This run uses the ASAP7 PDK with modified .lib files. The gates' delay, capacitance and power values were changed, so the results differ from those of the original ASAP7. The other PDK files (.lef, .gds, wire RC) are unchanged.

[config.mk]
export PLATFORM = asap7
export DESIGN_NAME = rfdc_burst_scheduler
export DESIGN_NICKNAME = d
export VERILOG_FILES = /design/src/rtl/rfdc_burst_scheduler.sv
export SDC_FILE = /design/constraint.sdc
export NUM_CORES = 1
export LEC_CHECK = 0
export BUFFER_PORTS_ARGS = -buffer_cell BUFx3_ASAP7_75t_R
export CAP_MARGIN = 20
export CORE_MARGIN = 2
export CORE_UTILIZATION = 30
export CORNER = TC
export CTS_BUF_LIST = BUFx16f_ASAP7_75t_R
export DETAILED_ROUTE_END_ITERATION = 6
export PLACE_DENSITY = 0.57
export SYNTH_ARGS = -nofsm -noshare
export SYNTH_HDL_FRONTEND = slang
export SYNTH_SLANG_ARGS = --single-unit
export TC_NLDM_LIB_FILES = /design/modified/asap7sc7p5t_AO_RVT_TT_nldm_211120.lib /design/modified/asap7sc7p5t_INVBUF_RVT_TT_nldm_220122.lib /design/modified/asap7sc7p5t_OA_RVT_TT_nldm_211120.lib /design/modified/asap7sc7p5t_SIMPLE_RVT_TT_nldm_211120.lib /design/modified/asap7sc7p5t_SEQ_RVT_TT_nldm_220123.lib
[constraint.sdc]
# times in ps, capacitances in fF
create_clock -name clk -period 465 [get_ports clk]
set_clock_uncertainty 5 [all_clocks]
set_input_delay 46.5 -clock clk [delete_from_list [all_inputs] [get_ports clk]]
set_output_delay 46.5 -clock clk [all_outputs]
set_load 0.5 [all_outputs]
[src/rtl/rfdc_burst_scheduler.sv]
// Gates the RFDC tone driver enable into bursts of N accepted beats separated by G idle cycles,
// repeated B times or continuously, with exact beat accounting against the driver's tready.
module rfdc_burst_scheduler #(
  parameter int LEN_WIDTH = 16,
  parameter int GAP_WIDTH = 16,
  parameter int CNT_WIDTH = 8
) (
  input  logic                 clk,
  input  logic                 rst,
  input  logic                 start,
  input  logic                 abort,
  input  logic [LEN_WIDTH-1:0] cfg_burst_len,
  input  logic [GAP_WIDTH-1:0] cfg_gap_len,
  input  logic [CNT_WIDTH-1:0] cfg_num_bursts,
  input  logic                 drv_tready,
  output logic                 drv_enable,
  output logic                 busy,
  output logic                 done,
  output logic [CNT_WIDTH-1:0] bursts_done,
  output logic                 cfg_err
);

  typedef enum logic [1:0] {IDLE, BURST, GAP, DONE} state_t;

  localparam logic [LEN_WIDTH-1:0] LEN_ONE = 1;
  localparam logic [GAP_WIDTH-1:0] GAP_ONE = 1;
  localparam logic [CNT_WIDTH-1:0] CNT_ONE = 1;

  state_t state, state_n;

  logic [LEN_WIDTH-1:0] len_q, beat_cnt;
  logic [GAP_WIDTH-1:0] gap_q, gap_cnt;
  logic [CNT_WIDTH-1:0] num_q;

  logic accept, last_beat, last_burst, launch, reject;

  // drv_enable is high exactly while in BURST, so accept implies state==BURST
  assign accept     = drv_enable & drv_tready;
  assign last_beat  = accept && (beat_cnt == len_q - LEN_ONE);
  assign last_burst = (num_q != '0) && (bursts_done + CNT_ONE == num_q);

  always_comb begin
    state_n = state;
    launch  = 1'b0;
    reject  = 1'b0;
    case (state)
      IDLE: begin
        if (start && !abort) begin
          if (cfg_burst_len == '0) begin
            reject = 1'b1;
          end else begin
            launch  = 1'b1;
            state_n = BURST;
          end
        end
      end
      BURST: begin
        if (abort)               state_n = IDLE;
        else if (last_beat) begin
          if (last_burst)        state_n = DONE;
          else if (gap_q == '0)  state_n = BURST;
          else                   state_n = GAP;
        end
      end
      GAP: begin
        if (abort)                           state_n = IDLE;
        else if (gap_cnt == gap_q - GAP_ONE) state_n = BURST;
      end
      DONE:    state_n = IDLE;
      default: state_n = IDLE;
    endcase
  end

  always_ff @(posedge clk or posedge rst) begin
    if (rst) state <= IDLE;
    else     state <= state_n;
  end

  // Outputs are registered from the next state so they line up with the state register.
  always_ff @(posedge clk or posedge rst) begin
    if (rst) begin
      drv_enable <= 1'b0;
      busy       <= 1'b0;
      done       <= 1'b0;
      cfg_err    <= 1'b0;
    end else begin
      drv_enable <= (state_n == BURST);
      busy       <= (state_n == BURST) || (state_n == GAP);
      done       <= (state_n == DONE);
      cfg_err    <= reject;
    end
  end

  always_ff @(posedge clk or posedge rst) begin
    if (rst) begin
      len_q       <= '0;
      gap_q       <= '0;
      num_q       <= '0;
      beat_cnt    <= '0;
      gap_cnt     <= '0;
      bursts_done <= '0;
    end else begin
      if (launch) begin
        len_q       <= cfg_burst_len;
        gap_q       <= cfg_gap_len;
        num_q       <= cfg_num_bursts;
        beat_cnt    <= '0;
        bursts_done <= '0;
      end else if (accept) begin
        // a beat taken during abort is counted but never closes a burst
        if (last_beat && !abort) begin
          beat_cnt    <= '0;
          bursts_done <= bursts_done + CNT_ONE;
        end else begin
          beat_cnt <= beat_cnt + LEN_ONE;
        end
      end
      gap_cnt <= (state == GAP) ? gap_cnt + GAP_ONE : '0;
    end
  end

endmodule

[asap7_excerpts/config.mk]
# Excerpt of asap7/config.mk
# The design's config.mk overrides what is set with ?=.
export DONT_USE_CELLS          = *x1p*_ASAP7* *xp*_ASAP7*
export DONT_USE_CELLS          += SDF* ICG*
export PLACE_DENSITY ?= 0.60
export MIN_ROUTING_LAYER       ?= M2
export MIN_CLK_ROUTING_LAYER   ?= M4
export MAX_ROUTING_LAYER       ?= M7
[asap7_excerpts/tech.lef]
# Excerpt of asap7/lef/asap7_tech_1x_201209.lef
LAYER M1
  TYPE ROUTING ;
  DIRECTION VERTICAL ;
  PITCH 0.036 ;
  WIDTH 0.018 ;
END M1
LAYER M2
  TYPE ROUTING ;
  DIRECTION HORIZONTAL ;
  WIDTH 0.018 ;
  PITCH 0.045 0.036 ;
END M2
LAYER M3
  TYPE ROUTING ;
  DIRECTION VERTICAL ;
  PITCH 0.036 ;
  WIDTH 0.018 ;
END M3
LAYER M4
  TYPE ROUTING ;
  DIRECTION HORIZONTAL ;
  PITCH 0.048 ;
  WIDTH 0.024 ;
END M4
LAYER M5
  TYPE ROUTING ;
  DIRECTION VERTICAL ;
  PITCH 0.048 ;
  WIDTH 0.024 ;
END M5
LAYER M6
  TYPE ROUTING ;
  DIRECTION HORIZONTAL ;
  PITCH 0.064 ;
  WIDTH 0.032 ;
END M6
LAYER M7
  TYPE ROUTING ;
  DIRECTION VERTICAL ;
  PITCH 0.064 ;
  WIDTH 0.032 ;
  TYPE ROUTING ;
  DIRECTION VERTICAL ;
END M7
# Excerpt of asap7/lef/asap7sc7p5t_28_R_1x_220121a.lef
SITE asap7sc7p5t
  CLASS CORE ;
  SIZE 0.054 BY 0.270 ;
END asap7sc7p5t
[asap7_excerpts/setRC.tcl]
# Excerpt of asap7/setRC.tcl
# Resistance in kohm and capacitance in fF, per um of wire. Final timing uses extracted values instead.
set_layer_rc -layer M2 -resistance 4.62311E-02 -capacitance 1.84542E-01
set_layer_rc -layer M3 -resistance 3.63251E-02 -capacitance 1.53955E-01
set_layer_rc -layer M4 -resistance 2.03083E-02 -capacitance 1.89434E-01
set_layer_rc -layer M5 -resistance 1.93005E-02 -capacitance 1.71593E-01
set_layer_rc -layer M6 -resistance 1.18619E-02 -capacitance 1.76146E-01
set_layer_rc -layer M7 -resistance 1.25311E-02 -capacitance 1.47030E-01
set_wire_rc -signal -resistance 3.23151E-02 -capacitance 1.73323E-01
set_wire_rc -clock -resistance 5.13971E-02 -capacitance 1.44549E-01
[asap7_excerpts/modified/cells.lib]
/* modified .lib (not the original values) */
/* An excerpt, not the whole library; the values are the modified ones that the flow read. Cells:
   for some kinds of gate, the type with the most total area after synthesis of run 1. Some cells of
   the worst setup path after synthesis of run 1 are included. Some of that path's arcs have their
   delay table, with only the index points near the path's slews and loads. Where several tables fit
   an arc's edges, the slowest sets its delay; tables that set no delay on this path are left out.
   The other tables are samples, cut to their first index points. All files have the units and
   conditions of the first. Everything else is left out. */
/* /design/modified/asap7sc7p5t_AO_RVT_TT_nldm_211120.lib (modified) */
library (asap7sc7p5t_AO_RVT_TT_nldm_211120) {
  delay_model : table_lookup;
  capacitive_load_unit (1,ff);
  leakage_power_unit : "1pW";
  time_unit : "1ps";
  voltage_unit : "1V";
  nom_voltage : 0.7;
  lu_table_template (delay_template_7x7_x1) {
    variable_1 : input_net_transition;
    variable_2 : total_output_net_capacitance;
  }
  cell (AO21x1_ASAP7_75t_R) {
    area : 0.08748;
    leakage_power () {
      value : 104.346;
    }
    pin (Y) {
      direction : output;
      function : "(A1 * A2) + (B)";
      timing () {
        related_pin : "A1";
        timing_sense : positive_unate;
        timing_type : combinational;
        cell_rise (delay_template_7x7_x1) {
          index_1 ("5, 10");
          index_2 ("0.72, 1.44, 2.88");
          values ( \
            "16.4919, 19.7289, 25.6107", \
            "17.5878, 20.8231, 26.6996" \
          );
        }
      }
    }
    pin (A1) {
      direction : input;
      capacitance : 0.572706;
    }
    pin (A2) {
      direction : input;
      capacitance : 0.587121;
    }
    pin (B) {
      direction : input;
      capacitance : 0.587859;
    }
  }
}
/* /design/modified/asap7sc7p5t_INVBUF_RVT_TT_nldm_220122.lib (modified) */
library (asap7sc7p5t_INVBUF_RVT_TT_nldm_211120) {
  lu_table_template (delay_template_7x7_x1) {
    variable_1 : input_net_transition;
    variable_2 : total_output_net_capacitance;
  }
  power_lut_template (power_template_7x7_x1) {
    variable_1 : input_transition_time;
    variable_2 : total_output_net_capacitance;
  }
  cell (BUFx2_ASAP7_75t_R) {
    area : 0.0729;
    leakage_power () {
      value : 186.904;
    }
    pin (Y) {
      direction : output;
      function : "A";
      timing () {
        related_pin : "A";
        timing_sense : positive_unate;
        timing_type : combinational;
        cell_fall (delay_template_7x7_x1) {
          index_1 ("5, 10");
          index_2 ("1.44, 2.88, 5.76");
          values ( \
            "14.7752, 17.2142, 21.4244", \
            "16.1234, 18.5798, 22.7905" \
          );
        }
      }
      internal_power () {
        related_pin : "A";
        rise_power (power_template_7x7_x1) {
          index_1 ("5, 10");
          index_2 ("1.44, 2.88");
          values ( \
            "0.316303, 0.331429", \
            "0.309669, 0.32354" \
          );
        }
      }
    }
    pin (A) {
      direction : input;
      capacitance : 0.432766;
    }
  }
  cell (INVx1_ASAP7_75t_R) {
    area : 0.04374;
    leakage_power () {
      value : 85.9468;
    }
    pin (Y) {
      direction : output;
      function : "!A";
      timing () {
        related_pin : "A";
        timing_sense : negative_unate;
        timing_type : combinational;
        cell_rise (delay_template_7x7_x1) {
          index_1 ("5, 10, 20");
          index_2 ("0.72, 1.44");
          values ( \
            "4.48965, 6.39681", \
            "5.65458, 7.55034", \
            "7.53558, 9.92459" \
          );
        }
      }
    }
    pin (A) {
      direction : input;
      capacitance : 0.719116;
    }
  }
}
/* /design/modified/asap7sc7p5t_OA_RVT_TT_nldm_211120.lib (modified) */
library (asap7sc7p5t_OA_RVT_TT_nldm_211120) {
  lu_table_template (delay_template_7x7_x1) {
    variable_1 : input_net_transition;
    variable_2 : total_output_net_capacitance;
  }
  cell (OA211x2_ASAP7_75t_R) {
    area : 0.11664;
    pin (Y) {
      direction : output;
      function : "(A1 * B * C) + (A2 * B * C)";
      timing () {
        related_pin : "B";
        timing_sense : positive_unate;
        timing_type : combinational;
        when : "(A1 * A2 * C)";
        cell_fall (delay_template_7x7_x1) {
          index_1 ("5, 10");
          index_2 ("1.44, 2.88");
          values ( \
            "22.1067, 24.6324", \
            "23.2063, 25.7532" \
          );
        }
      }
    }
    pin (A1) {
      direction : input;
      capacitance : 0.37095;
    }
    pin (A2) {
      direction : input;
      capacitance : 0.39285;
    }
    pin (B) {
      direction : input;
      capacitance : 0.299297;
    }
    pin (C) {
      direction : input;
      capacitance : 0.307385;
    }
  }
  cell (OA21x2_ASAP7_75t_R) {
    area : 0.10206;
    leakage_power () {
      value : 209.83;
    }
    pin (Y) {
      direction : output;
      function : "(A1 * B) + (A2 * B)";
    }
    pin (A1) {
      direction : input;
      capacitance : 0.42156;
    }
    pin (A2) {
      direction : input;
      capacitance : 0.444517;
    }
    pin (B) {
      direction : input;
      capacitance : 0.435217;
    }
  }
}
/* /design/modified/asap7sc7p5t_SIMPLE_RVT_TT_nldm_211120.lib (modified) */
library (asap7sc7p5t_SIMPLE_RVT_TT_nldm_211120) {
  lu_table_template (delay_template_7x7_x1) {
    variable_1 : input_net_transition;
    variable_2 : total_output_net_capacitance;
  }
  power_lut_template (power_template_7x7_x1) {
    variable_1 : input_transition_time;
    variable_2 : total_output_net_capacitance;
  }
  cell (AND3x1_ASAP7_75t_R) {
    area : 0.08748;
    leakage_power () {
      value : 158.193;
    }
    pin (Y) {
      direction : output;
      function : "(A * B * C)";
    }
    pin (A) {
      direction : input;
      capacitance : 0.536677;
    }
    pin (B) {
      direction : input;
      capacitance : 0.503244;
    }
    pin (C) {
      direction : input;
      capacitance : 0.502584;
    }
  }
  cell (AND5x1_ASAP7_75t_R) {
    area : 0.11664;
    pin (Y) {
      direction : output;
      function : "(A * B * C * D * E)";
      timing () {
        related_pin : "C";
        timing_sense : positive_unate;
        timing_type : combinational;
        cell_rise (delay_template_7x7_x1) {
          index_1 ("40, 80");
          index_2 ("5.76, 11.52");
          values ( \
            "61.7549, 83.8991", \
            "67.6263, 89.933" \
          );
        }
      }
    }
    pin (A) {
      direction : input;
      capacitance : 0.469063;
    }
    pin (B) {
      direction : input;
      capacitance : 0.425572;
    }
    pin (C) {
      direction : input;
      capacitance : 0.424728;
    }
    pin (D) {
      direction : input;
      capacitance : 0.426037;
    }
    pin (E) {
      direction : input;
      capacitance : 0.459572;
    }
  }
  cell (NAND2x1_ASAP7_75t_R) {
    area : 0.08748;
    leakage_power () {
      value : 99.4467;
    }
    pin (Y) {
      direction : output;
      function : "(!A) + (!B)";
      timing () {
        related_pin : "A";
        timing_sense : negative_unate;
        timing_type : combinational;
        cell_rise (delay_template_7x7_x1) {
          index_1 ("5, 10");
          index_2 ("0.72, 1.44");
          values ( \
            "5.91495, 7.60454", \
            "6.89272, 8.63778" \
          );
        }
      }
    }
    pin (A) {
      direction : input;
      capacitance : 0.990183;
    }
    pin (B) {
      direction : input;
      capacitance : 0.990331;
    }
  }
  cell (NOR2x1_ASAP7_75t_R) {
    area : 0.08748;
    leakage_power () {
      value : 134.583;
    }
    pin (Y) {
      direction : output;
      function : "(!A * !B)";
      timing () {
        related_pin : "A";
        timing_sense : negative_unate;
        timing_type : combinational;
        cell_rise (delay_template_7x7_x1) {
          index_1 ("5, 10");
          index_2 ("0.72, 1.44, 2.88");
          values ( \
            "5.41275, 7.04902, 10.2725", \
            "6.28966, 7.93885, 11.1791" \
          );
        }
      }
    }
    pin (A) {
      direction : input;
      capacitance : 0.781061;
    }
    pin (B) {
      direction : input;
      capacitance : 0.7934;
    }
  }
  cell (OR3x1_ASAP7_75t_R) {
    area : 0.08748;
    leakage_power () {
      value : 137.313;
    }
    pin (Y) {
      direction : output;
      function : "(A) + (B) + (C)";
      timing () {
        related_pin : "A";
        timing_sense : positive_unate;
        timing_type : combinational;
        cell_fall (delay_template_7x7_x1) {
          index_1 ("10, 20");
          index_2 ("0.72, 1.44");
          values ( \
            "21.9642, 24.9127", \
            "24.3178, 27.2592" \
          );
        }
      }
    }
    pin (A) {
      direction : input;
      capacitance : 0.502783;
    }
    pin (B) {
      direction : input;
      capacitance : 0.470103;
    }
    pin (C) {
      direction : input;
      capacitance : 0.470346;
    }
  }
  cell (OR4x1_ASAP7_75t_R) {
    area : 0.10206;
    pin (Y) {
      direction : output;
      function : "(A) + (B) + (C) + (D)";
      timing () {
        related_pin : "A";
        timing_sense : positive_unate;
        timing_type : combinational;
        cell_fall (delay_template_7x7_x1) {
          index_1 ("5, 10, 20, 40");
          index_2 ("0.72, 1.44");
          values ( \
            "26.0421, 29.3904", \
            "26.6864, 30.0236", \
            "28.5972, 31.9417", \
            "33.2979, 36.6187" \
          );
        }
      }
    }
    pin (A) {
      direction : input;
      capacitance : 0.506749;
    }
    pin (B) {
      direction : input;
      capacitance : 0.469077;
    }
    pin (C) {
      direction : input;
      capacitance : 0.46561;
    }
    pin (D) {
      direction : input;
      capacitance : 0.482147;
    }
  }
  cell (TIEHIx1_ASAP7_75t_R) {
    area : 0.04374;
    leakage_power () {
      value : 1.42047;
    }
    pin (H) {
      direction : output;
      function : "1";
    }
  }
  cell (XNOR2x2_ASAP7_75t_R) {
    area : 0.16038;
    leakage_power () {
      value : 222.345;
    }
    pin (Y) {
      direction : output;
      function : "(A * B) + (!A * !B)";
      timing () {
        related_pin : "A";
        timing_sense : negative_unate;
        timing_type : combinational;
        when : "!B";
        cell_fall (delay_template_7x7_x1) {
          index_1 ("20, 40");
          index_2 ("1.44, 2.88");
          values ( \
            "21.9673, 24.0283", \
            "24.6242, 26.6879" \
          );
        }
      }
      internal_power () {
        related_pin : "B";
        when : "!A";
        rise_power (power_template_7x7_x1) {
          index_1 ("5, 10, 20");
          index_2 ("1.44, 2.88");
          values ( \
            "0.886341, 0.900527", \
            "0.879175, 0.892773", \
            "0.868623, 0.882221" \
          );
        }
      }
    }
    pin (A) {
      direction : input;
      capacitance : 1.0991;
    }
    pin (B) {
      direction : input;
      capacitance : 1.06259;
    }
  }
}
/* /design/modified/asap7sc7p5t_SEQ_RVT_TT_nldm_220123.lib (modified) */
library (asap7sc7p5t_SEQ_RVT_TT_nldm_220123) {
  lu_table_template (delay_template_7x7) {
    variable_1 : input_net_transition;
    variable_2 : total_output_net_capacitance;
  }
  power_lut_template (passive_power_template_7x1) {
    variable_1 : input_transition_time;
  }
  cell (DFFASRHQNx1_ASAP7_75t_R) {
    area : 0.37908;
    leakage_power () {
      value : 479.001;
    }
    pin (QN) {
      direction : output;
      function : "IQN";
      timing () {
        related_pin : "CLK";
        timing_sense : non_unate;
        timing_type : rising_edge;
        cell_rise (delay_template_7x7) {
          index_1 ("5, 10, 20");
          index_2 ("0.72, 1.44");
          values ( \
            "46.6703, 51.3901", \
            "48.2397, 52.958", \
            "51.2932, 56.0272" \
          );
        }
      }
    }
    pin (CLK) {
      direction : input;
      capacitance : 0.402722;
      internal_power () {
        when : "(!D * !RESETN * !SETN * !QN)";
        rise_power (passive_power_template_7x1) {
          index_1 ("5, 10");
          values ( \
            "0.445913, 0.44106" \
          );
        }
      }
    }
    pin (D) {
      direction : input;
      capacitance : 0.488661;
    }
    pin (RESETN) {
      direction : input;
      capacitance : 0.643617;
    }
    pin (SETN) {
      direction : input;
      capacitance : 0.939122;
    }
    ff (IQN,IQNN) {
      clear : "!SETN";
      clocked_on : "CLK";
      next_state : "!D";
      preset : "!RESETN";
    }
  }
}
Results with the modified .lib:
Word-level counts from Yosys, hierarchy flattened
Index checks and enable logic that the tools add are counted.

cells by class
  add/sub/neg operators = 5
  eq/ne operators = 9
  muxes and demuxes = 22
  bitwise logic cells = 1
  reductions and logical operators = 13

operator list
  operator                                             number
  2-to-1 mux 16 bit                                    4
  adder 16 x 1 -> 16 bit, second input constant        2
  equality test 16 bit                                 2
  logical NOT 16 bit                                   2
  subtractor 16 x 1 -> 16 bit, second input constant   2
  2-to-1 mux 8 bit                                     3
  2-to-1 mux 2 bit                                     8
  adder 8 x 1 -> 8 bit, second input constant          1
  equality test 2 bit, second input constant           4
  equality test 8 bit                                  1
  case mux 2 bit (4 select lines)                      1
  nonzero test 8 bit                                   1
  2-to-1 mux 1 bit                                     6
  equality test 2 x 1 -> 1 bit, second input constant  2
  logical AND 1 bit                                    4
  nonzero test 2 bit                                   2
  logical NOT 2 bit                                    1
  AND reduction 2 bit                                  1
  AND 1 bit                                            1
  logical NOT 1 bit                                    1
  logical OR 1 bit                                     1

storage, ports and cells
  flip-flop bits (word level) = 86
  bits of input ports = 45
  output and inout port bits = 12
  logic and storage cells = 61

Depth between registers and ports, before layout
Gate-level depths: netlist of run 1.

  word-level depth = 9
  gate-level depth with buffers = 11

Worst setup path before layout of run 1
Ideal clock, no wire load.

  kind = register -> register
  from = register gap_q[1]
  to = register busy
  library setup time = 16.5 ps
  data arrival time = 322.6 ps
  setup slack = 120.8 ps
  stages on the path, launching flop included = 11
  path buffers = 2
  cells stage by stage = DFFASRHQNx1 -> BUFx2 -> AND5x1 -> AND5x1 -> XNOR2x2 -> OR4x1 -> OR4x1 -> OR3x1 -> OA211x2 -> BUFx2 -> XNOR2x2

on the way
  longest elaborated chain between the ends = 8

ends and longest elaborated chain
  item                                                                                 line  source
  start: declaration                                                                   32    logic [GAP_WIDTH-1:0] gap_q, gap_cnt;
  start signal: assignment                                                             105   gap_q <= cfg_gap_len;
  parallel branches: the longest is 5 deep, another holds subtractor 16 x 1 -> 16 bit  --
  case mux 2 bit (4 select lines) *                                                    46    case (state)
  equality test 2 x 1 -> 1 bit or equality test 2 bit (tied branches)                  88    busy <= (state_n == BURST) || (state_n == GAP);
  logical OR 1 bit *                                                                   88
  end signal: assignment                                                               88
  end: declaration                                                                     17    output logic busy,

Every way passes the cells marked *.
A chain may end at the register's enable or synchronous reset.

Worst setup path in the final report of run 1
  from = register len_q[0]
  to = register bursts_done[6]

on the way
  longest elaborated chain between the ends = 6

ends and longest elaborated chain
  item                           line  source
  start: declaration             31    logic [LEN_WIDTH-1:0] len_q, beat_cnt;
  start signal: assignment       104   len_q <= cfg_burst_len;
  subtractor 16 x 1 -> 16 bit    39    assign last_beat = accept && (beat_cnt == len_q - LEN_ONE);
  equality test 16 bit           39
  logical AND 1 bit              39
  logical AND 1 bit              111   if (last_beat && !abort) begin
  nonzero test 2 bit (no line)   --
  AND reduction 2 bit (no line)  --
  end signal: assignment         113   bursts_done <= bursts_done + CNT_ONE;
  end: declaration               19    output logic [CNT_WIDTH-1:0] bursts_done,

No other way between the ends.

Cells and area after synthesis of run 1, for the excerpt's cell types
instances and area
  cell type                      number  area of all instances (sq um)
  DFFASRHQNx1                    86      32.601
  XNOR2x2                        36      5.774
  BUFx2                          69      5.030
  NAND2x1                        57      4.986
  OA21x2                         45      4.593
  AND3x1                         44      3.849
  OR3x1                          26      2.274
  AO21x1                         25      2.187
  INVx1                          46      2.012
  OR4x1                          18      1.837
  NOR2x1                         18      1.575
  AND5x1                         7       0.816
  OA211x2                        6       0.700
  TIEHIx1                        1       0.044
  types not in the excerpt (19)  111     13.122
  all cells                      595     81.400

Worst setup path after synthesis of run 1, arc by arc
Ideal clock, no wire load.

start of the path
  kind = register -> register
  launch clock arrival = 0.0 ps

arcs
  cell type    pins       edge in and out  slew at the input (ps)  load (fF)  arc delay (ps)  arrival at the output (ps)
  DFFASRHQNx1  CLK -> QN  rise -> rise     0.0                     0.43       43.2            43.2
  BUFx2        A -> Y     rise -> rise     14.8                    5.17       22.9            66.1
  AND5x1       B -> Y     rise -> rise     21.1                    5.84       57.5            123.6
  AND5x1       C -> Y     rise -> rise     56.3                    1.60       48.1            171.7
  XNOR2x2      A -> Y     rise -> fall     23.2                    0.50       21.1            192.7
  OR4x1        A -> Y     fall -> fall     5.0                     1.01       27.4            220.1
  OR4x1        A -> Y     fall -> fall     13.2                    0.50       26.3            246.4
  OR3x1        A -> Y     fall -> fall     10.2                    0.29       20.3            266.7
  OA211x2      B -> Y     fall -> fall     7.5                     0.43       20.9            287.6
  BUFx2        A -> Y     fall -> fall     7.6                     3.38       18.7            306.2
  XNOR2x2      A -> Y     fall -> rise     12.8                    0.49       16.4            322.6

end of the path
  data arrival time = 322.6 ps
  required time = 443.5 ps
  setup slack = 120.8 ps

Results with the modified .lib:
==> results of run 1 <==
[worst max-delay path: stages (launching register included)]
cell and delay, ps:
DFFASRHQNx1 73, AND4x2 55, AND3x1 30, XNOR2x2 20, OR4x1 31, OR5x1 45
OR3x1 48, OR4x1 36, AND3x1 15
[final cells by class]
type | count | share of cell area, %
Tie cell | 86 | 4.110
Clock inverter | 7 | 0.5417
Inverter | 46 | 2.214
Tap cell | 120 | 3.823
Multi-Input combinational cell | 386 | 44.93
Timing Repair Buffer | 58 | 5.608
Clock buffer | 9 | 3.154
Sequential cell | 86 | 35.62
[cell usage in the layout, fill, tap and decap left out, drive strengths merged]
master and instances:
AND3 45, AO21 26, OR5 4, TIEHI 86
NAND3 2, OR2 18, AOI211 3, OAI22 2
AO32 5, OA22 1, AOI21 2, AND4 15
OR3 26, OR4 18, DFFASRHQN 86, NOR3 6
NAND2 57, AND2 12, OA222 1, OA211 6
XOR2 18, AND5 7, BUF 67, XNOR2 36
NOR2 18, OAI21 11, INV 53, AO22 2
OA21 45
[report_power, final]
group	internal [mW]	leakage [nW]	switching (mW)
Sequential	0.320	23.5	0.0360
Clock	0.250	7.17	0.0878
Combinational	0.134	57.4	0.0533
Total	0.705	88.1	0.177
[per-stage QoR]
stage / utilization (%) / worst slack, ps / area [sq um] / total power [mW]
after floorplan: - / 120.8 / 85.12 / 0.5630
after global placement: 33.14 / 106.1 / 88.14 / 0.5477
after detailed placement: 33.14 / 102.6 / 88.14 / 0.5478
after CTS: 34.41 / 101.1 / 91.52 / 0.8859
after global routing: 34.41 / 91.08 / 91.52 / 0.9033
final: 34.41 / 99.81 / 91.52 / 0.8820
[sequential cells by signal, summed over array words and instances (netlist names)]
signal	cells
len_q	16
drv_enable	1
bursts_done	8
busy	1
gap_q	16
done	1
beat_cnt	16
gap_cnt	16
num_q	8
cfg_err	1
state	2
[per-layer routing]
| metal | vias to the layer above | global-route usage (%) |
|---|---|---|
| M5 | 0 | 1.284 |
| M3 | 217 | 8.255 |
| M4 | 36 | 1.904 |
| M2 | 3024 | 11.32 |
| M6 | 0 | 0 |
| M1 | 2044 | - |
| M7 | - | 0 |
[cell families after synthesis]
kind of cell | Yosys count
buffers and inverters | 122
other | 1
flip-flops | 86
XOR/XNOR | 54
AND/OR/NAND/NOR | 228
AO/OA/AOI/OAI | 104
[final timing paths]
kind,to,slack (ps)
max in group asynchronous,beat_cnt[9]$_DFFE_PP0P_,309
worst max register to register,bursts_done[6]$_DFFE_PP0P_,100
min in group asynchronous,gap_q[10]$_DFFE_PP0P_,26
worst min register to register,num_q[5]$_DFFE_PP0P_,53
worst max-delay path,bursts_done[6]$_DFFE_PP0P_,100
worst min-delay path,num_q[2]$_DFFE_PP0P_,17
==> results.yml, run 1 <==
run_status:
  outcome: "finished, final reports clean"
timing:
  report.final.setup_viol: 0
  hold_ws_ps: 16.60
  tightest_slew_ps: 189.9
  hold_violations: 0
  setup_tns_ps: 0
  period_share_pct: 78.54
  min_period_ps: 365.2
  grt_setup_unrepaired: "false"
  slew_violations: 0
  slew_headroom_pct: 40.67
  fmax_ghz: 2.738
global_route:
  grt_pass1_wl_microns: 2495
  grt_usage_pct: 4.622
  overflow: 0
  grt_pass1_vias: 4653
  grt_max_degree: 72
min_path:
  hold_start: "cfg_num_bursts[2]"
  worstHoldPathCells: 2
  worstHoldPathType: "in2reg"
detailed_routing:
  wl_microns: 1583
  vias_per_cell: 6.668
  m2Wirelength_microns: 688
  post-route-drc-count: 0
  drt_iter0_markers: 221
  ant_nets: 0
  dr_wl_m3_microns: 712
  top_layer: "M5"
  drtPass1Iterations: 3
  dr_total_vias: 5321
  wire_per_inst_microns: 1.984
  dr_wl_m4_microns: 135
die:
  rows: 60
  io_pins: 57
  dieArea_sq_um: 419.1
  die_width_microns: 20.47
  start_util_pct: 30.61
  core_area_sq_um: 265.9
  die_h_microns: 20.47
power_and_ir_drop:
  pwr_density_cell_nw_per_um2: 9637
  max-vdd-ir-drop_mv: 5.649
  leakagePower_nw: 88.08
synth:
  synth.cells.most_frequent: "86 x DFFASRHQNx1, 69 x BUFx2, 57 x NAND2x1"
  synthSimpleGateAreaFrac_pct: 26.24
  synth_comb_area_leader: "simple AND/OR/NAND/NOR gates"
  async_flop_share_pct: 100.0
  yosysMostFrequentCell: "DFFASRHQNx1"
  syn_avg_cell_area_sq_um: 0.1368
  synth_area_leader_cell: "DFFASRHQNx1"
  synth_cell_types: 33
  yosysWarnings: 1
  synth_area_sq_um: 81.40
  synth-adder-area-share_pct: 0
  synth-seq-cells: 86
  synth_compound_area_share_pct: 13.61
  netlist_top_cells_area: "DFFASRHQNx1 40%, XNOR2x2 7.1%, BUFx2 6.2%"
  ys_seq_area_share_pct: 40.05
  synth_xor_area_share_pct: 10.64
  ys.flop_type: "DFFASRHQNx1"
  synth_top_area_share_pct: 40.05
  netlist_instances: 595
finish:
  multiInputGateArea_sq_um: 41.12
  drive_gt1_share_pct: 31.71
  fin_cells: 798
  seqCellArea_sq_um: 32.60
  nFillCells: 1294
  area_growth_pct: 12.43
  num_antenna_cells: 0
  nets: 718
clock_network:
  cts_root_buf: "BUFx16f"
  cts_tree: "done"
  cts.reportedPaths.clkPinSlew_ps: 10
  postCtsSetupBuffers: 0
  clkSinkCount: 86
  cts_resized: 0
  cts_inserted_buffers: 9
  clk_latency_ps: 37
  postCtsHoldBufs: 0
  clock_path_buffers: 2
  cts_max_level: 3
critical_path:
  start_kind: "flip-flop"
  cp_max_fo: 11
  required_ps: 492
  crit_start: "len_q[0]$_DFFE_PP0P_"
  worstPathArrival_ps: 392
  r2r.worst_path.cells: 8
  end_kind: "flip-flop"
  reg2reg_from: "len_q[0]$_DFFE_PP0P_"
  path_class: "reg2reg"
place:
  port_buffers: 56
  dp_cells: 782
  gp_congestion: 0.5303
  dp_hpwl_microns: 1183
job:
  cap_viol_max_count: 0
(Power assumes the default switching activity.)
==> run 2, diff against run 1 <==
--- a/config.mk
+++ b/config.mk
@@ -5,6 +5,7 @@
 export SDC_FILE = /design/constraint.sdc
 export NUM_CORES = 1
 export LEC_CHECK = 0
+export ABC_AREA = 1
 export BUFFER_PORTS_ARGS = -buffer_cell BUFx3_ASAP7_75t_R
 export CAP_MARGIN = 20
 export CORE_MARGIN = 2
==> constraint.sdc (replaced) <==
# times in ps, capacitances in fF
create_clock -name clk -period 370 [get_ports clk]
set_clock_uncertainty 5 [all_clocks]
set_input_delay 37 -clock clk [delete_from_list [all_inputs] [get_ports clk]]
set_output_delay 37 -clock clk [all_outputs]
set_load 0.5 [all_outputs]
Results with the modified .lib:
==> results.yml, run 2 <==
place:
  dp_hpwl_microns: 1380
  dp_cells: 951
  gp_congestion: 0.5285
  port_buffers: 56
  place_area_sq_um: 104.7
timing:
  setup_tns_ps: 0
  hold_violations: 0
  min_period_ps: 282.6
  slew_headroom_pct: 43.92
  slew_violations: 0
  tightest_slew_ps: 179.5
  grt_setup_unrepaired: "false"
  report.final.setup_viol: 0
  fmax_ghz: 3.539
  period_share_pct: 76.37
global_route:
  overflow: 0
  grt_usage_pct: 4.516
  grt_max_degree: 59
  grt_pass1_vias: 5365
  grt_pass1_wl_microns: 2773
critical_path:
  crit_chain: "NAND2x2 -> NOR2x2 -> NAND2x1 -> NOR2x1 -> NAND2x1 -> NAND3x1 -> NAND2x1 -> OAI21x1 -> NOR2x1 -> NAND2x1 -> NOR2x2 -> NOR2x2 -> NAND2x1 -> OAI22x1"
  cp_max_fo: 11
  required_ps: 395
  end_kind: "flip-flop"
  start_kind: "flip-flop"
  slowest_stage: "DFFASRHQNx1"
  worstPathArrival_ps: 307
  path_class: "reg2reg"
  path_common_cell: "NAND2x1"
  crit_path_max_incr_delay_ps: 83
detailed_routing:
  wire_per_inst_microns: 1.787
  ant_nets: 0
  dr_wl_m3_microns: 792
  top_layer: "M5"
  drtPass1Iterations: 4
  vias_per_cell: 5.990
  wl_microns: 1728
  dr_total_vias: 5792
  m2Wirelength_microns: 780
  dr_wl_m4_microns: 109
  drt_iter0_markers: 78
  post-route-drc-count: 0
synth:
  netlist_instances: 708
  ys.flop_type: "DFFASRHQNx1"
  synth-seq-cells: 86
  synth_area_sq_um: 95.40
  ys_seq_area_share_pct: 34.17
  synth_cell_types: 29
  synth_area_leader_cell: "DFFASRHQNx1"
  syn_avg_cell_area_sq_um: 0.1347
  synth.cells.most_frequent: "150 x NOR2x1, 93 x INVx1, 93 x NAND2x1"
  yosysMostFrequentCell: "NOR2x1"
  synth_top_area_share_pct: 34.17
  async_flop_share_pct: 100.0
  yosysWarnings: 1
  netlist_top_cells_area: "DFFASRHQNx1 34%, NOR2x1 14%, NAND2x1 8.5%"
power_and_ir_drop:
  max-vdd-ir-drop_mv: 5.153
  pwr_density_cell_nw_per_um2: 11810
  leakagePower_nw: 96.68
run_status:
  outcome: "finished, final reports clean"
die:
  die_width_microns: 21.83
  io_pins: 57
  dieArea_sq_um: 476.6
  core_area_sq_um: 311.8
  start_util_pct: 30.60
  rows: 65
  die_h_microns: 21.83
min_path:
  worstHoldPathType: "in2reg"
clock_network:
  postCtsSetupBuffers: 0
  cts_inserted_buffers: 9
  postCtsHoldBufs: 0
  cts.reportedPaths.clkPinSlew_ps: 10
  clock_path_buffers: 2
  clk_latency_ps: 39
  cts_max_level: 3
  cts_resized: 0
  cts_tree: "done"
  clkSinkCount: 86
  cts_root_buf: "BUFx16f"
finish:
  final_cell_mix: "150 x NOR2x1, 94 x INVx1, 93 x NAND2x1"
  num_antenna_cells: 0
  layout.cells.most_common: "NOR2x1"
  drive_gt1_share_pct: 22.58
  design_area_sq_um: 108.0
  fin_cells: 967
  area_growth_pct: 13.20
  nets: 877
job:
  cap_viol_max_count: 0
[run 2: cell count changes in the layout (fill, tap and decap cells not counted), moves of 23 or more]
cell	previous run	this run
NAND2x1	57	93
AO21x2	2	35
NOR2x1	18	150
AND3x1	44	12
XOR2x2	18	47
OA21x2	45	7
OAI21x1	11	44
NAND3x1	2	25
OR3x1	26	2
NOR3x1	6	33
XNOR2x2	36	12
INVx1	46	94
[run 2: critical path: cells and delay by family, from the launching register on]
family / cells / cell delay, ps
AO/OA/AOI/OAI: 2 / 20
flip-flops: 1 / 83
AND/OR/NAND/NOR: 12 / 158
[run 2: area by class of cell]
class | instances | area (sq um)
clock inverters | 7 | 0.4228
tie cells | 86 | 3.762
repair buffers | 58 | 5.190
fillers | 1548 | 203.8
well taps | 130 | 3.791
inverters | 94 | 4.155
multi-input cells | 497 | 55.19
flip-flops and latches | 86 | 32.60
clock buffers | 9 | 2.887
[run 2: where the power goes]
group,internal [mW],switching (mW),total (mW),leakage (nW)
sequential,0.396,0.0500,0.446,22.3
combinational,0.252,0.159,0.411,67.4
clock,0.312,0.106,0.418,6.95
[run 2: cell families (layout without fill, tap and decap cells)]
logic type	count (synthesis)	count (layout)	synth area share [%]
buffers and inverters	124	168	7.932
other	1	86	0.04585
flip-flops	86	86	34.17
AO/OA/AOI/OAI	103	103	12.04
AND/OR/NAND/NOR	335	335	35.89
XOR/XNOR	59	59	9.919
[run 2: stage by stage]
| step | hold slack (ps) | util [%] | power, mW | setup slack, ps |
|---|---|---|---|---|
| final | 14.06 | 34.64 | 1.275 | 87.42 |
| after global routing | 12.07 | 34.64 | 1.313 | 75.99 |
| after CTS | 11.29 | 34.64 | 1.285 | 90.91 |
| after detailed placement | 47.10 | 33.57 | 0.8645 | 88.46 |
| after global placement | 47.82 | 33.57 | 0.8647 | 94.54 |
| after floorplan | 37.97 | - | 0.8380 | 140.4 |
[run 2: worst paths after layout]
kind	from	endpoint	slack [ps]	cells past startpoint
max	len_q[1]$_DFFE_PP0P_	beat_cnt[10]$_DFFE_PP0P_	87	14
min	cfg_gap_len[0]	gap_q[0]$_DFFE_PP0P_	14	2
max reg2reg	len_q[1]$_DFFE_PP0P_	beat_cnt[10]$_DFFE_PP0P_	87	14
min reg2reg	bursts_done[2]$_DFFE_PP0P_	bursts_done[2]$_DFFE_PP0P_	48	1
max in group asynchronous	rst	bursts_done[3]$_DFFE_PP0P_	271	3
min in group asynchronous	rst	gap_q[14]$_DFFE_PP0P_	14	2
[run 2: layer usage]
layer	vias up	track usage (%)
M1	2361	-
M2	3207	10.87
M3	178	8.406
M4	46	1.572
M5	0	1.216
M6	0	0
M7	-	0
==> run 3, diff against run 2 <==
==> constraint.sdc (replaced) <==
# times in ps, capacitances in fF
create_clock -name clk -period 300 [get_ports clk]
set_clock_uncertainty 5 [all_clocks]
set_input_delay 30 -clock clk [delete_from_list [all_inputs] [get_ports clk]]
set_output_delay 30 -clock clk [all_outputs]
set_load 0.5 [all_outputs]
Results with the modified .lib:
==> results.yml, run 3 (synthesis gave the netlist of run 2 again) <==
timing:
  period_share_pct: 90.37
  report.final.setup_viol: 0
  slew_violations: 0
  setup_tns_ps: 0
  hold_violations: 0
  slew_headroom_pct: 65.39
  fmax_ghz: 3.689
  tightest_slew_ps: 110.7
  grt_setup_unrepaired: "false"
  min_period_ps: 271.1
critical_path:
  cp_max_fo: 11
  worstPathArrival_ps: 284
  r2r.worst_path.cells: 13
  r2r_slack_ps: 29
  end_kind: "flip-flop"
  start_kind: "flip-flop"
  path_class: "reg2reg"
  required_ps: 313
  path_common_cell: "NAND2x1"
  endpoint: "beat_cnt[14]$_DFFE_PP0P_"
  worstPathBufferInverterCount: 1
  reg2reg_from: "len_q[0]$_DFFE_PP0P_"
  crit_cells: 13
  crit_path_max_incr_delay_ps: 75
  cp_top_family: "simple AND/OR/NAND/NOR gates"
  worstReg2RegEnd: "beat_cnt[14]$_DFFE_PP0P_"
  crit_chain: "NAND2x2 -> NOR2x2 -> INVx1 -> NAND2x1 -> XOR2x2 -> NOR3x1 -> NAND2x1 -> NOR3x1 -> NAND2x1 -> NOR2x2 -> NOR2x2 -> NAND2x1 -> OAI21x1"
  slowest_stage: "DFFASRHQNx1"
  crit_start: "len_q[0]$_DFFE_PP0P_"
detailed_routing:
  dr_total_vias: 5818
  m2Wirelength_microns: 786
  drtPass1Iterations: 3
  wl_microns: 1746
  wire_per_inst_microns: 1.789
  vias_per_cell: 5.961
  dr_wl_m3_microns: 816
  drt_iter0_markers: 81
  post-route-drc-count: 0
  ant_nets: 0
  dr_wl_m4_microns: 96
power_and_ir_drop:
  p_clk_share_pct: 33.3
  max-vdd-ir-drop_mv: 5.493
  swShare_pct: 25.12
  leakagePower_nw: 98.51
  comb_power_share_pct: 32.7
  p_switching_uw: 401.8
  pwr_density_cell_nw_per_um2: 14700
  p_int_mw: 1.198
  seqPwrFrac_pct: 34.0
die:
  rows: 65
  io_pins: 57
  die_h_microns: 21.83
  die_width_microns: 21.83
  dieArea_sq_um: 476.6
  start_util_pct: 30.60
  core_area_sq_um: 311.8
clock_network:
  postCtsHoldBufs: 0
  cts_tree: "done"
  cts_root_buf: "BUFx16f"
  cts.reportedPaths.clkPinSlew_ps: 13
  cts_resized: 0
  cts_inserted_buffers: 9
  postCtsSetupBuffers: 0
  clkSinkCount: 86
  clock_path_buffers: 2
  clk_latency_ps: 39
  cts_max_level: 3
finish:
  drive_gt1_share_pct: 23.64
  fin_cells: 976
  final_cell_mix: "150 x NOR2x1, 93 x NAND2x1, 92 x INVx1"
  nFillCells: 1521
  num_antenna_cells: 0
  nets: 886
  layout.cells.most_common: "NOR2x1"
  area_growth_pct: 14.11
global_route:
  grt_pass1_vias: 5462
  overflow: 0
  grt_max_degree: 41
  grt_pass1_wl_microns: 2824
  grt_usage_pct: 4.598
job:
  cap_viol_max_count: 0
run_status:
  outcome: "finished, final reports clean"
place:
  gp_congestion: 0.5336
  dp_hpwl_microns: 1397
  dp_cells: 960
  port_buffers: 56
min_path:
  worstHoldPathType: "in2reg"
[run 3: cell type report]
cell class / instances / area (sq um) / share of cell area (%)
multi-input combinational: 497 / 55.19 / 50.70
sequential: 86 / 32.60 / 29.95
timing repair buffer: 67 / 5.919 / 5.438
inverter: 94 / 4.155 / 3.817
tap: 130 / 3.791 / 3.482
tie: 86 / 3.762 / 3.456
clock buffer: 9 / 2.887 / 2.652
clock inverter: 7 / 0.5540 / 0.5090
[run 3: how the worst min path moves through the flow]
stage / start / to / depth (start not counted)
final: cfg_gap_len[7] / gap_q[7]$_DFFE_PP0P_ / 2
after global routing: cfg_gap_len[7] / gap_q[7]$_DFFE_PP0P_ / 2
after CTS: cfg_num_bursts[6] / num_q[6]$_DFFE_PP0P_ / 2
after detailed placement: cfg_burst_len[12] / len_q[12]$_DFFE_PP0P_ / 2
after global placement: cfg_burst_len[12] / len_q[12]$_DFFE_PP0P_ / 2
after floorplan: abort / state[1]$_DFF_PP0_ / 3
[run 3: stage by stage]
step           utilization (%)  hold slack, ps  setup slack (ps)  instance area (sq um)  power (mW)
4_1_cts                  34.91           3.890             30.57                  108.9       1.611
3_5_place_dp             33.81           46.38             30.76                  105.4       1.077
3_3_place_gp             33.81           46.31             34.15                  105.4       1.077
6_report                 34.91           6.252             28.89                  108.9       1.600
5_1_grt                  34.91           3.459             15.23                  108.9       1.648
2_1_floorplan                -           30.97             70.38                  99.11       1.033
[run 3: power by group through the flow]
stage	registers, mW	clock network [mW]	logic, mW
6_report	0.545	0.532	0.523
5_1_grt	0.549	0.551	0.547
3_3_place_gp	0.553	0	0.525
4_1_cts	0.546	0.539	0.526
3_5_place_dp	0.552	0	0.525
2_1_floorplan	0.534	0	0.499
[run 3: routing by layer]
metal	GRT usage (%)	up-vias	part of all wire (%)
M1	-	2379	-
M2	11.02	3235	45
M3	8.610	161	47
M4	1.532	43	5.5
M5	1.291	0	2.7
M6	0	0	0
M7	0	-	0
